**src/rtl/alu_mul_sequencer.sv**
```systemverilog
// alu_mul_sequencer: MSB-first shift-and-add multiplier that sequences a shared Hack-style ALU.
// Optional macro ALU_MUL_SKIP_EN starts at the highest set multiplier bit and short-circuits b==0.
module alu_mul_sequencer #(
  parameter int WIDTH = 16,
  parameter int CNT_W = 4
) (
  input  logic             clk,
  input  logic             reset,
  input  logic             in_valid,
  output logic             in_ready,
  input  logic [WIDTH-1:0] in_a,
  input  logic [WIDTH-1:0] in_b,
  output logic             out_valid,
  input  logic             out_ready,
  output logic [WIDTH-1:0] out_p,
  output logic             out_zr,
  output logic             out_ng,
  output logic [WIDTH-1:0] alu_x,
  output logic [WIDTH-1:0] alu_y,
  output logic             alu_zx,
  output logic             alu_nx,
  output logic             alu_zy,
  output logic             alu_ny,
  output logic             alu_f,
  output logic             alu_no,
  input  logic [WIDTH-1:0] alu_out,
  input  logic             alu_zr,
  input  logic             alu_ng
);

  typedef enum logic [1:0] {
    IDLE = 2'd0,
    DBL  = 2'd1,
    ADD  = 2'd2,
    DONE = 2'd3
  } state_t;

  state_t           state_r, state_s;
  logic [WIDTH-1:0] acc_r, acc_s;
  logic [WIDTH-1:0] a_r, a_s;
  logic [WIDTH-1:0] b_r, b_s;
  logic [CNT_W-1:0] idx_r, idx_s;
  logic             zr_r, zr_s;
  logic             ng_r, ng_s;
  logic [WIDTH-1:0] alu_x_s, alu_y_s;
  logic             alu_f_s;

`ifdef ALU_MUL_SKIP_EN
  // Index of the most significant set bit; zero when no bit is set.
  function automatic logic [CNT_W-1:0] msb_index(input logic [WIDTH-1:0] v);
    logic [CNT_W-1:0] r;
    r = {CNT_W{1'b0}};
    for (int i = 0; i < WIDTH; i++) begin
      if (v[i]) r = CNT_W'(i);
    end
    return r;
  endfunction
`endif

  assign in_ready  = (state_r == IDLE);
  assign out_valid = (state_r == DONE);
  assign out_p     = acc_r;
  assign out_zr    = zr_r;
  assign out_ng    = ng_r;
  assign alu_x     = alu_x_s;
  assign alu_y     = alu_y_s;
  assign alu_f     = alu_f_s;
  // Only x+y is ever requested, so the remaining control bits stay low.
  assign alu_zx    = 1'b0;
  assign alu_nx    = 1'b0;
  assign alu_zy    = 1'b0;
  assign alu_ny    = 1'b0;
  assign alu_no    = 1'b0;

  // Next-state, datapath update and ALU drive for the multiply sequence.
  always_comb begin
    state_s = state_r;
    acc_s   = acc_r;
    a_s     = a_r;
    b_s     = b_r;
    idx_s   = idx_r;
    zr_s    = zr_r;
    ng_s    = ng_r;
    alu_x_s = {WIDTH{1'b0}};
    alu_y_s = {WIDTH{1'b0}};
    alu_f_s = 1'b0;
    case (state_r)
      IDLE: begin
        if (in_valid) begin
          a_s   = in_a;
          b_s   = in_b;
          acc_s = {WIDTH{1'b0}};
`ifdef ALU_MUL_SKIP_EN
          if (in_b == {WIDTH{1'b0}}) begin
            idx_s   = {CNT_W{1'b0}};
            zr_s    = 1'b1;
            ng_s    = 1'b0;
            state_s = DONE;
          end else begin
            idx_s   = msb_index(in_b);
            state_s = DBL;
          end
`else
          idx_s   = CNT_W'(WIDTH - 1);
          state_s = DBL;
`endif
        end else begin
          state_s = IDLE;
        end
      end
      DBL: begin
        alu_x_s = acc_r;
        alu_y_s = acc_r;
        alu_f_s = 1'b1;
        acc_s   = alu_out;
        zr_s    = alu_zr;
        ng_s    = alu_ng;
        // The ADD step for this bit owns the index decrement.
        if (b_r[idx_r]) begin
          state_s = ADD;
        end else if (idx_r == {CNT_W{1'b0}}) begin
          state_s = DONE;
        end else begin
          idx_s = idx_r - CNT_W'(1);
        end
      end
      ADD: begin
        alu_x_s = acc_r;
        alu_y_s = a_r;
        alu_f_s = 1'b1;
        acc_s   = alu_out;
        zr_s    = alu_zr;
        ng_s    = alu_ng;
        if (idx_r == {CNT_W{1'b0}}) begin
          state_s = DONE;
        end else begin
          idx_s   = idx_r - CNT_W'(1);
          state_s = DBL;
        end
      end
      DONE: begin
        if (out_ready) begin
          state_s = IDLE;
        end else begin
          state_s = DONE;
        end
      end
      default: begin
        state_s = IDLE;
      end
    endcase
  end

  // State and datapath registers with synchronous reset.
  always_ff @(posedge clk) begin
    if (reset) begin
      state_r <= IDLE;
      acc_r   <= {WIDTH{1'b0}};
      a_r     <= {WIDTH{1'b0}};
      b_r     <= {WIDTH{1'b0}};
      idx_r   <= {CNT_W{1'b0}};
      zr_r    <= 1'b0;
      ng_r    <= 1'b0;
    end else begin
      state_r <= state_s;
      acc_r   <= acc_s;
      a_r     <= a_s;
      b_r     <= b_s;
      idx_r   <= idx_s;
      zr_r    <= zr_s;
      ng_r    <= ng_s;
    end
  end

endmodule

```
**config.mk**
```make
export PLATFORM = ihp-sg13g2
export DESIGN_NAME = alu_mul_sequencer
export DESIGN_NICKNAME = d
export VERILOG_FILES = /design/src/rtl/alu_mul_sequencer.sv
export SDC_FILE = /design/constraint.sdc
export NUM_CORES = 1
export LEC_CHECK = 0
export BUFFER_PORTS_ARGS = -buffer_cell sg13g2_buf_1
export CAP_MARGIN = 20
export CORE_ASPECT_RATIO = 1.2
export CORE_MARGIN = 22
export CORE_UTILIZATION = 51
export CTS_CLUSTER_DIAMETER = 50
export DETAILED_ROUTE_END_ITERATION = 6
export GPL_TIMING_DRIVEN = 0
export PLACE_DENSITY = 0.78
export SKIP_LAST_GASP = 1
export SLEW_MARGIN = 25
export SYNTH_ARGS = -nofsm -noshare
export SYNTH_HDL_FRONTEND = slang
export SYNTH_SLANG_ARGS = --single-unit
```
**constraint.sdc**
```tcl
create_clock -name clk -period 3.6 [get_ports clk]
set_clock_uncertainty 0.2 [all_clocks]
set_input_delay 0.36 -clock clk [delete_from_list [all_inputs] [get_ports clk]]
set_output_delay 0.36 -clock clk [all_outputs]
set_load 0.01 [all_outputs]
```
# Yosys cells after proc, flatten, opt, wreduce, memory -nomap -nowiden
# Cells that the tools add are included.
[totals]
ff_bits = 56
input_bits = 54
wordCells = 40
[classes]
add_sub_neg = 1
order_cmp = 1
eq_ne = 6
mux = 17
n_reduce_logical = 8
[op_table]
columns = ["cell", "n"]
rows = [
  ["case mux 16 bit (2 select lines)", 2],
  ["two-way mux 16 bit", 2],
  ["two-way mux 4 bit", 3],
  ["case mux 4 bit (3 select lines)", 1],
  ["two-way mux 2 bit", 4],
  ["case mux 2 bit (4 select lines)", 1],
  ["< comparator 4 x 5 -> 1 bit, second input constant", 1],
  ["binary-select mux 1 bit (select 4 bit)", 1],
  ["equality test 2 bit, second input constant", 2],
  ["zero test 4 bit", 1],
  ["inequality test 2 bit, second input constant", 2],
  ["AND reduction 2 bit", 2],
  ["subtractor 4 x 1 -> 4 bit, second input constant", 1],
  ["two-way mux 1 bit", 3],
  ["inequality test 3 bit, second input constant", 1],
  ["AND reduction 3 bit", 1],
  ["nonzero test 3 bit", 1],
  ["equality test 2 x 1 -> 1 bit, second input constant", 1],
  ["zero test 2 bit", 1],
  ["nonzero test 2 bit", 1],
  ["OR reduction 2 bit", 1],
]

# Depth between registers and ports, before layout
# Gate-level depths: netlist of the first run.
[depth]
ltp_word = 4
depth_mapped = 7

# Worst setup path after synthesis of the first run
# OpenSTA, ideal clock, no wires.
[synth_path]
path_type = "reg2out"
startpoint = "register state_r[0]"
endpoint = "output alu_y[10]"
arrival_time_ns = 0.865
required_ns = 3.040
setup_slack_ns = 2.175
stages_incl_launch_ff = 6
path_buffers = 2
cell_sequence = "dfrbpq_1 nor2b_1 buf_1 buf_1 a22oi_1 inv_1"
[synth_between]
elab_chain_len = 2
elab_cells_between_ends = 3
[synth_rtl]
columns = ["item", "line_no", "rtl"]
rows = [
  ["start: declaration", "38", "state_t state_r, state_s;"],
  ["start signal: assignment", "165", "state_r <= state_s;"],
  ["equality test 2 bit / equality test 2 x 1 -> 1 bit (equally long branches)", "87", "case (state_r)"],
  ["case mux 16 bit (2 select lines) *", "87", ""],
  ["end: declaration", "19", "output logic [WIDTH-1:0] alu_y,"],
]
# Every way passes the cells marked *; elsewhere a longest branch is shown, timed or not.

# Final worst setup path of the first run
[layout_path]
startpoint = "register state_r[1]"
endpoint = "output alu_x[12]"
[layout_between]
elab_chain_len = 3
elab_cells_between_ends = 4
[layout_rtl]
columns = ["item", "line_no", "rtl"]
rows = [
  ["equality test 2 bit / equality test 2 x 1 -> 1 bit (equally long branches)", "87", ""],
  ["OR reduction 2 bit (no source line) *", "-", ""],
  ["two-way mux 16 bit *", "87", ""],
  ["end: declaration", "18", "output logic [WIDTH-1:0] alu_x,"],
]
# Marks and branches as above.

==> metrics.txt, run 1 <==
Taps Inserted=0; first-pass GRT wire length=19,400 µm; post-synthesis cell count=335; gr busiest metal=Metal2; via count=2,809; Synth top area share=52.8%; share of cells above drive strength 1=3.21%; Final ANT Viol Nets=0; Metal3 Wirelength=5430 µm; Die Ht=155 µm; clock network power share=12.9%; Hold WS=89.6 ps; Vias/cell=5.31; H-Tree Depth=3; Mapped Area=5200 µm²; Cell Rows=29; CP dominant cell by count=buf_1; Pins Over Slew Limit=0; PostCTS Resize Cnt=0; Int Power=1250 µW; unrepaired setup endpoints after global routing=no; outcome=finished clean; leakage power=0.232 µW; Peak VDD IR=2980 µV; crit path cell chain=inv_1 > nor2_2 > nor2_2 > inv_2 > buf_1 > buf_1 > buf_1 > and2_1 > buf_1; Max-cap violations=0; Synth Warn #=1; Num Clock Sinks=56; post-synthesis sequential area ratio=52.8%; GRT Util Overall=8.60%; area of the die=21,100 µm²; HP Class=input pin to register; max-fanout violation count=0; GR Util Metal3=12.6%; Clock Latency Late Sink=230 ps; CTS Buf Count=9; Metal2 usage=22.9%; Setup CP Type=register to output port; Worst EP required=3040 ps; drc violations=0; family with the most delay on the worst path=buffers and inverters; Horiz. Die Dim=136 µm; CORE AREA=10,100 µm²; Net count, final=585; CTS Hold Buffers Added=0; Metal4 Use GR=0%; Max Freq=441 MHz; Worst setup SP type=register; IO Port Bufs=105; WL final=12,700 µm; TritonCTS clock tree=built; initial antenna violation count=0; antenna fix cells=0; First DRT Iteration DRCs=144; WP data arrival=1710 ps; synth top area cells=dfrbpq_1 53%, nand2_1 10%, a21oi_1 7.0%; Power per Cell Area=254 nW/µm²; register clock-pin slew on the reported worst setup and hold paths=50 ps; min cycle time layout=2270 ps; WL/cell=24.1 µm; part of the power in registers=60.2%; Clock Path Buffers=2; fin crit share=62.9%; starting density of the core=51.8%; routability congestion estimate=0.605; Gate power share=27.0%; Metal4 WL=320 µm; grt ovf=0; largest net degree at the start of global routing=9; area grow syn2layout=28.3%; root cell of the clock tree=buf_4; Setup violations, final=0; CP peak stage delay=220 ps; Final Hold Fails=0; relative slew slack=90.6%; Yosys cell types=27; CP Buf/Inv Count=6; DR pass1 iterations=4; Max Fanout on Critical Path=8; io pins=112; FF+latch count, synth=56; Post-Syn Area per Cell=15.5 µm²; Yosys top cell by area=dfrbpq_1; reg-to-reg slack, setup=1860 ps; Worst-Margin Slew=237 ps; sw power=449 µW; Metal2 wire length=7000 µm; total negative slack=0 ps; hpwl dp=10,600 µm; post-CTS setup repair buffer count=0; vias in the first global route=2,815; crit path capture type=output port; Critical Path Slowest Stage Cell=dfrbpq_1; Sw Share=26.5%
[cells in the final DEF (no fill, tap or decap)]
cell and count:
buf_16 1, nand2b_1 4, tiehi 56, mux2_2 2
nor2_1 25, or2_1 2, mux4_1 2, a21o_1 2
buf_1 150, a21oi_1 40, nor3_2 1, inv_1 23
buf_2 1, mux2_1 2, nor3_1 1, buf_4 9
nand2_1 73, o21ai_1 9, a22oi_1 33, and2_1 19
a221oi_1 4, nand3_1 1, nand3b_1 1, tielo 5
nor2_2 2, nor2b_1 4, dfrbpq_1 56, inv_2 1
[power groups by stage]
| stage | Sequential (µW) | Clock (µW) | Combinational [µW] |
|---|---|---|---|
| final | 1020 | 218 | 457 |
| after global routing | 1030 | 245 | 507 |
| after CTS | 1020 | 227 | 457 |
| after detailed placement | 1030 | 0 | 455 |
| after global placement | 1030 | 0 | 423 |
| after floorplan | 1020 | 0 | 302 |
[cells by family after synthesis]
kind of cell,synth area share [%]
AND/OR/NAND/NOR,20.1
AO/OA/AOI/OAI,17.0
flip-flops,52.8
buffers and inverters,6.94
multiplexers,2.93
other,0.279
[registers in the layout (all words and copies together), names as in the netlist]
| register | flops |
|---|---|
| a_r | 16 |
| b_r | 16 |
| out_p | 16 |
| idx_r | 4 |
| state_r | 2 |
| out_ng | 1 |
| out_zr | 1 |
[through the flow]
| stage | total power (µW) | area [µm²] | utilization [%] | setup WS [ps] | std cells |
|---|---|---|---|---|---|
| 2_1_floorplan | 1320 | 5630 | - | 2180 | 394 |
| 3_3_place_gp | 1450 | 6390 | 63.6 | 1790 | 499 |
| 3_5_place_dp | 1490 | 6540 | 65.1 | 1590 | 520 |
| 4_1_cts | 1700 | 6680 | 66.4 | 1310 | 529 |
| 5_1_grt | 1780 | 6680 | 66.4 | 1160 | 529 |
| 6_report | 1690 | 6680 | 66.4 | 1330 | 529 |
[metal layers]
layer,vias up,part of all wire (%)
Metal3,52,43
Metal2,1268,55
Metal4,0,2.5
Metal1,1489,-
Metal5,-,0
[cells in the mapped netlist (all sizes together)]
master	count
nand3b	1
a221oi	4
or2	2
a21oi	40
dfrbpq	56
nor3	2
and2	19
nor2b	4
tielo	1
a22oi	33
nand3	1
buf	26
mux2	4
a21o	2
nor2	27
nand2	73
inv	24
mux4	2
o21ai	9
nand2b	4
tiehi	1
[tightest hold or removal path, delay by kind of cell]
family          cells  cell delay, ps
buf+inv             1              50
simple gates        1              30
compound gates      1              50
[path summary, 6_finish.rpt]
check / start / end / cells past startpoint
setup reg to reg: state_r[1] / out_p[13] / 9
hold / removal: in_a[2] / a_r[2] / 3
setup / recovery: state_r[1] / alu_x[12] / 9
hold reg to reg: out_ng / out_ng / 2
[cell type report]
cell class | instances | area (µm²)
sequential | 56 | 2740
buffer | 26 | 229
fill | 547 | 3370
tie | 61 | 443
inverter | 24 | 132
clock buffer | 9 | 131
timing repair buffer | 126 | 914
multi-input combinational | 227 | 2080
(Power assumes the default switching activity.)
==> run 2: changes to the inputs <==
clock period = 2.4 ns   (was 3.6 ns; I/O delays follow)
==> run 2 against run 1 <==
Against the previous run: non-clock buffer count up 51; register-to-register slack got worse by 1500 ps; final area increased by 12%; clock power rose by 50%; flip-flop and latch count did not move; die area did not move; first-iteration DRC count rose by 61%; core utilization rose by 8.3 points; hold slack got worse by 67 ps; cell count increased by 9.6%; setup slack lost 1100 ps; largest power group unchanged; highest routed layer unchanged.
==> metrics.txt, run 2 (synthesized netlist as in run 1, its figures left out) <==
vias in the first global route=3,079 (was 2,815); unrepaired setup endpoints after global routing=no (unchanged); outcome=finished clean (unchanged); io pins=112 (unchanged); Num Clock Sinks=56 (unchanged); commonest non-fill, non-tap cell in the layout=buf_1 (unchanged); TritonCTS clock tree=built (unchanged); Power per Cell Area=347 nW/µm² (was 254 nW/µm²); part of the power in registers=58.7% (was 60.2%); Taps Inserted=0 (unchanged); largest net degree at the start of global routing=9 (unchanged); PostCTS Resize Cnt=0 (unchanged); initial antenna violation count=0 (unchanged); CTS Buf Count=9 (unchanged); Int Power=1920 µW (was 1250 µW); Clock Latency Late Sink=230 ps (about the same); Die Ht=155 µm (unchanged); Vias/cell=5.45 (was 5.31); fillers=465 (was 547); GRT Util Overall=9.57% (was 8.60%); CORE AREA=10,100 µm² (unchanged); WL final=14,300 µm (was 12,700 µm); Max-cap violations=0 (unchanged); hpwl dp=10,600 µm (unchanged); total negative slack=0 ps (unchanged); antenna fix cells=0 (unchanged); commonest cells after routing, fill and taps aside=150 x buf_1, 73 x nand2_1, 56 x dfrbpq_1, 56 x tiehi, 51 x dlygate4sd3_1 (was 150 x buf_1, 73 x nand2_1, 56 x dfrbpq_1, 56 x tiehi, 40 x a21oi_1); H-Tree Depth=3 (unchanged); Peak VDD IR=4240 µV (was 2980 µV); area of the die=21,100 µm² (unchanged); Clock Path Buffers=2 (unchanged); min cycle time layout=2150 ps; drc violations=0 (unchanged); first-pass GRT wire length=21,600 µm (was 19,400 µm); IO Port Bufs=105 (unchanged); multi-input logic area=2080 µm² (unchanged); relative slew slack=91.0% (was 90.6%); Non-Filler Instances=580 (was 529); First DRT Iteration DRCs=232 (was 144); Max Freq=465 MHz; Final Hold Fails=0 (unchanged); HP Class=input pin to register (unchanged); Net count, final=636 (was 585); share of cells above drive strength 1=2.93% (was 3.21%); DR pass1 iterations=4 (unchanged); fin crit share=89.6%; Final ANT Viol Nets=0 (unchanged); post-CTS setup repair buffer count=0 (unchanged); grt ovf=0 (unchanged); Pins Over Slew Limit=0 (unchanged); R2R cell count=9 (unchanged); max-fanout violation count=0 (unchanged); Max Fanout on Critical Path=8 (unchanged); Cell Rows=29 (unchanged); register clock-pin slew on the reported worst setup and hold paths=50 ps (about the same); Worst EP required=1960 ps (was 3040 ps); Horiz. Die Dim=136 µm (unchanged); Worst setup SP type=register (unchanged); Worst-Margin Slew=227 ps (was 237 ps); via count=3,163 (was 2,809); Sw Share=26.4% (was 26.5%); Seq. cell area=2740 µm² (unchanged); crit path capture type=output port (unchanged); placed cell count=520 (unchanged); Setup CP Type=register to output port (unchanged); sw power=688 µW (was 449 µW); Gate power share=28.8% (was 27.0%); WL/cell=24.6 µm (was 24.1 µm); routability congestion estimate=0.605 (unchanged); Hold WS=23.1 ps (was 89.6 ps); root cell of the clock tree=buf_4 (unchanged); starting density of the core=51.8% (unchanged); clock network power share=12.5% (was 12.9%); Setup violations, final=0 (unchanged); hold depth=3 (unchanged); leakage power=0.202 µW (was 0.232 µW); area grow syn2layout=44.3% (was 28.3%); CTS Hold Buffers Added=51 (was 0); WP data arrival=1710 ps (about the same)
## run 2: through the flow
stage | cell area (µm²) | power (µW) | util (%) | setup slack, ps
2_1_floorplan | 5630 | 1980 | - | 1060
3_3_place_gp | 6390 | 2180 | 63.6 | 708
3_5_place_dp | 6540 | 2230 | 65.1 | 507
4_1_cts | 7510 | 2610 | 74.7 | 231
5_1_grt | 7510 | 2730 | 74.7 | 75.8
6_report | 7510 | 2610 | 74.7 | 249
## run 2: routing by layer
| layer | up-vias | wire, µm | GRT usage (%) |
|---|---|---|---|
| Metal2 | 1437 | 7550 | 26.3 |
| Metal5 | - | 0 | 0 |
| Metal1 | 1594 | - | - |
| Metal3 | 132 | 5720 | 13.1 |
| Metal4 | 0 | 986 | 0.380 |
## run 2: path summary, 6_finish.rpt
path                   start    endpoint  slack (ps)
setup reg to reg    idx_r[2]  state_r[0]         370
hold reg to reg       out_ng      out_ng         100
setup / recovery  state_r[1]   alu_x[15]         250
hold / removal    alu_out[1]    out_p[1]          20
## run 2: layout make-up
| class | count | area share [%] |
|---|---|---|
| sequential | 56 | 36.5 |
| inverter | 24 | 1.76 |
| tie | 61 | 5.90 |
| timing repair buffer | 177 | 23.3 |
| clock buffer | 9 | 1.74 |
| buffer | 26 | 3.04 |
| multi-input combinational | 227 | 27.7 |
## run 2: critical path, stage by stage (launching register included)
cell and delay, ps:
dfrbpq_1 220, inv_1 100, nor2_2 210, nor2_2 130, inv_2 50, buf_1 170
buf_1 150, buf_1 200, and2_1 140, buf_1 110
## run 2: power groups by stage
| stage | logic (µW) | clock network, µW | registers (µW) |
|---|---|---|---|
| floorplan | 453 | 0 | 1530 |
| global placement | 635 | 0 | 1540 |
| detailed placement | 682 | 0 | 1550 |
| CTS | 740 | 340 | 1530 |
| global route | 824 | 365 | 1540 |
| finish | 750 | 326 | 1530 |
==> run 3: changes to the inputs <==
ABC_AREA = 1   (was not set)
GPL_TIMING_DRIVEN = not set   (was 0)
REMOVE_ABC_BUFFERS = 1   (was not set)
==> run 3 against run 2 <==
Against the previous run: hold slack worse by 3.5 ps; critical endpoint is now alu_y[0]; setup slack better by 420 ps; flip-flop and latch count stayed put; first-iteration DRC count is 25% lower; highest routed layer unchanged; non-clock buffer count is 28 lower; register-to-register slack better by 430 ps; critical path type unchanged; largest power group unchanged; cell count is 1.0% lower.
==> metrics.txt, run 3 <==
Max Freq=578 MHz (was 465 MHz); Setup CP Type=register to output port (unchanged); Vias/cell=5.11 (was 5.45); Max Fanout on Critical Path=8 (unchanged); sw power=782 µW (was 688 µW); Int Power=1980 µW (was 1920 µW); fin crit share=72.1% (was 89.6%); post-synthesis sequential area ratio=52.8% (about the same); Synth Flop Type=dfrbpq_1 (unchanged); Metal2 wire length=6720 µm (was 7550 µm); Max-cap violations=0 (unchanged); largest net degree at the start of global routing=9 (unchanged); CP dominant cell by count=buf_1 (unchanged); First DRT Iteration DRCs=173 (was 232); root cell of the clock tree=buf_4 (unchanged); area grow syn2layout=37.8% (was 44.3%); placed cell count=526 (was 520); io pins=112 (unchanged); routability congestion estimate=0.590 (was 0.605); part of the power in registers=58.4% (was 58.7%); CORE AREA=10,100 µm² (unchanged); crit path cell chain=inv_1 > nor2_2 > inv_1 > buf_1 > buf_1 > o21ai_1 > buf_1 (was inv_1 > nor2_2 > nor2_2 > inv_2 > buf_1 > buf_1 > buf_1 > and2_1 > buf_1); total negative slack=0 ps (unchanged); synth cell count leaders=56 x dfrbpq_1, 51 x o21ai_1, 46 x inv_1, 46 x nand2_1, 41 x a21oi_1 (was 73 x nand2_1, 56 x dfrbpq_1, 40 x a21oi_1, 33 x a22oi_1, 25 x nor2_1); RR Startpoint=state_r[0] (was idx_r[2]); post-synthesis cell count=357 (was 335); Worst-Margin Slew=217 ps (was 227 ps); Critical Path Slowest Stage Cell=dfrbpq_1 (unchanged); FF+latch count, synth=56 (unchanged); Gate power share=29.7% (was 28.8%); leakage power=0.212 µW (was 0.202 µW); commonest non-fill, non-tap cell in the layout=buf_1 (unchanged); synth top area cells=dfrbpq_1 53%, o21ai_1 8.9%, a21oi_1 7.2% (was dfrbpq_1 53%, nand2_1 10%, a21oi_1 7.0%); crit path capture type=output port (unchanged); Taps Inserted=0 (unchanged); Horiz. Die Dim=136 µm (about the same); Net count, final=630 (was 636); GRT Util Overall=8.69% (was 9.57%); Peak VDD IR=3920 µV (was 4240 µV); starting density of the core=51.7% (was 51.8%); Cell Rows=29 (unchanged); Final ANT Viol Nets=0 (unchanged); clock network power share=11.9% (was 12.5%); H-Tree Depth=3 (unchanged); Final Hold Fails=0 (unchanged); cell with the most instances after synthesis=dfrbpq_1 (was nand2_1); Synth top area share=52.8% (about the same); DR pass1 iterations=4 (unchanged); Mapped Area=5200 µm² (about the same); via count=2,933 (was 3,163); multi-input logic area=1960 µm² (was 2080 µm²); Die Ht=155 µm (about the same); Post-Syn Area per Cell=14.6 µm² (was 15.5 µm²); Worst setup SP type=register (unchanged); area of the die=21,000 µm² (was 21,100 µm²); Pins Over Slew Limit=0 (unchanged); PostCTS Resize Cnt=0 (unchanged); Synth Warn #=1 (unchanged); initial antenna violation count=0 (unchanged); max-fanout violation count=0 (unchanged); unrepaired setup endpoints after global routing=no (unchanged); outcome=finished clean (unchanged); Sw Share=28.3% (was 26.4%); Seq. cell area=2740 µm² (unchanged); vias in the first global route=2,931 (was 3,079); Num Clock Sinks=56 (unchanged); Max Used Layer=Metal4 (unchanged); Metal4 WL=746 µm (was 986 µm); Clock Latency Late Sink=230 ps (about the same); CP peak stage delay=220 ps (about the same); Yosys top cell by area=dfrbpq_1 (unchanged); post-CTS setup repair buffer count=0 (unchanged); WP data arrival=1290 ps (was 1710 ps); IO Port Bufs=106 (was 105); WL final=12,800 µm (was 14,300 µm); first-pass GRT wire length=19,900 µm (was 21,600 µm); TritonCTS clock tree=built (unchanged); register clock-pin slew on the reported worst setup and hold paths=50 ps (about the same); CTS Buf Count=9 (unchanged); commonest cells after routing, fill and taps aside=136 x buf_1, 56 x dfrbpq_1, 56 x tiehi, 51 x o21ai_1 (was 150 x buf_1, 73 x nand2_1, 56 x dfrbpq_1, 56 x tiehi, 51 x dlygate4sd3_1); fillers=515 (was 465); relative slew slack=91.4% (was 91.0%); HP Class=input pin to register (unchanged); share of cells above drive strength 1=3.31% (was 2.93%); hold_sp=in_a[15] (was alu_out[1]); Worst EP required=1960 ps (about the same); Metal3 Wirelength=5300 µm (was 5720 µm); antenna fix cells=0 (unchanged); Non-Filler Instances=574 (was 580); hpwl dp=9890 µm (was 10,600 µm); Critical Path Source=state_r[1] (unchanged); grt ovf=0 (unchanged); Power per Cell Area=385 nW/µm² (was 347 nW/µm²); Yosys cell types=20 (was 27); drc violations=0 (unchanged); min cycle time layout=1730 ps (was 2150 ps); WL/cell=22.2 µm (was 24.6 µm); Setup violations, final=0 (unchanged); Clock Path Buffers=2 (unchanged)
[run 3: cell types whose count changed after synthesis, moves of 3 or more]
cell	previous run	this run
a221oi_1	4	1
a22oi_1	33	16
and2_1	19	0
buf_1	24	18
buf_2	1	7
inv_1	23	46
nand2_1	73	46
nand2_2	0	3
nand2b_1	4	0
nand3_1	1	9
nor2_1	25	28
nor2b_1	4	21
nor3_1	1	4
o21ai_1	9	51
[run 3: path summary, 6_finish.rpt]
check                                  to  slack (ps)  cells past startpoint
worst min register to register     b_r[8]          90                      2
worst max register to register  out_p[13]         800                      7
worst min-delay path              a_r[15]          20                      3
worst max-delay path             alu_y[0]         670                      7
[run 3: through the flow]
stage / total power (µW) / hold slack, ps / utilization (%) / setup WS [ps] / cell area [µm²]
after global routing: 2920 / 0.484 / 71.3 / 533 / 7160
after global placement: 2370 / 74.2 / 63.6 / 978 / 6400
after detailed placement: 2390 / 76.6 / 63.6 / 907 / 6400
final: 2760 / 19.6 / 71.3 / 670 / 7160
after floorplan: 2100 / 67.3 / - / 436 / 5410
after CTS: 2760 / 0.665 / 70.3 / 640 / 7070
[run 3: cell type report]
| cell class | instances | area share, % |
|---|---|---|
| sequential | 56 | 38.3 |
| multi-input combinational | 225 | 27.3 |
| timing repair buffer | 175 | 22.7 |
| tie | 61 | 6.18 |
| inverter | 48 | 3.70 |
| clock buffer | 9 | 1.82 |
[run 3: timing repair]
action                                  4_1_cts  5_1_grt
hold buffers                                 33        6
endpoints found under the hold margin        30        6
endpoints found under the setup margin        0        0
[run 3: cells by family (layout without fill, tap and decap cells)]
logic type | Yosys count | in the layout | synth area share (%)
other | 2 | 61 | 0.279
DFF | 56 | 56 | 52.8
AOI/OAI and AO/OA | 109 | 109 | 19.7
buffers and inverters | 74 | 232 | 9.29
and+or+nand+nor | 116 | 116 | 18.0
[run 3: power groups by stage]
stage	logic (µW)	clock network, µW	registers [µW]
after global placement	746	0	1620
final	821	327	1610
after floorplan	474	0	1620
after detailed placement	765	0	1630
after CTS	808	340	1610
after global routing	924	368	1630
[run 3: critical path, delay by kind of cell (launching register included)]
kind | cells | cell delay (ps)
simple gates | 1 | 90
flops | 1 | 220
compound gates | 1 | 140
buf+inv | 5 | 620
[run 3: layer usage]
layer | up-vias | GRT usage [%]
Metal5 | - | 0
Metal4 | 0 | 0.0895
Metal3 | 92 | 12.3
Metal2 | 1271 | 23.6
Metal1 | 1570 | -
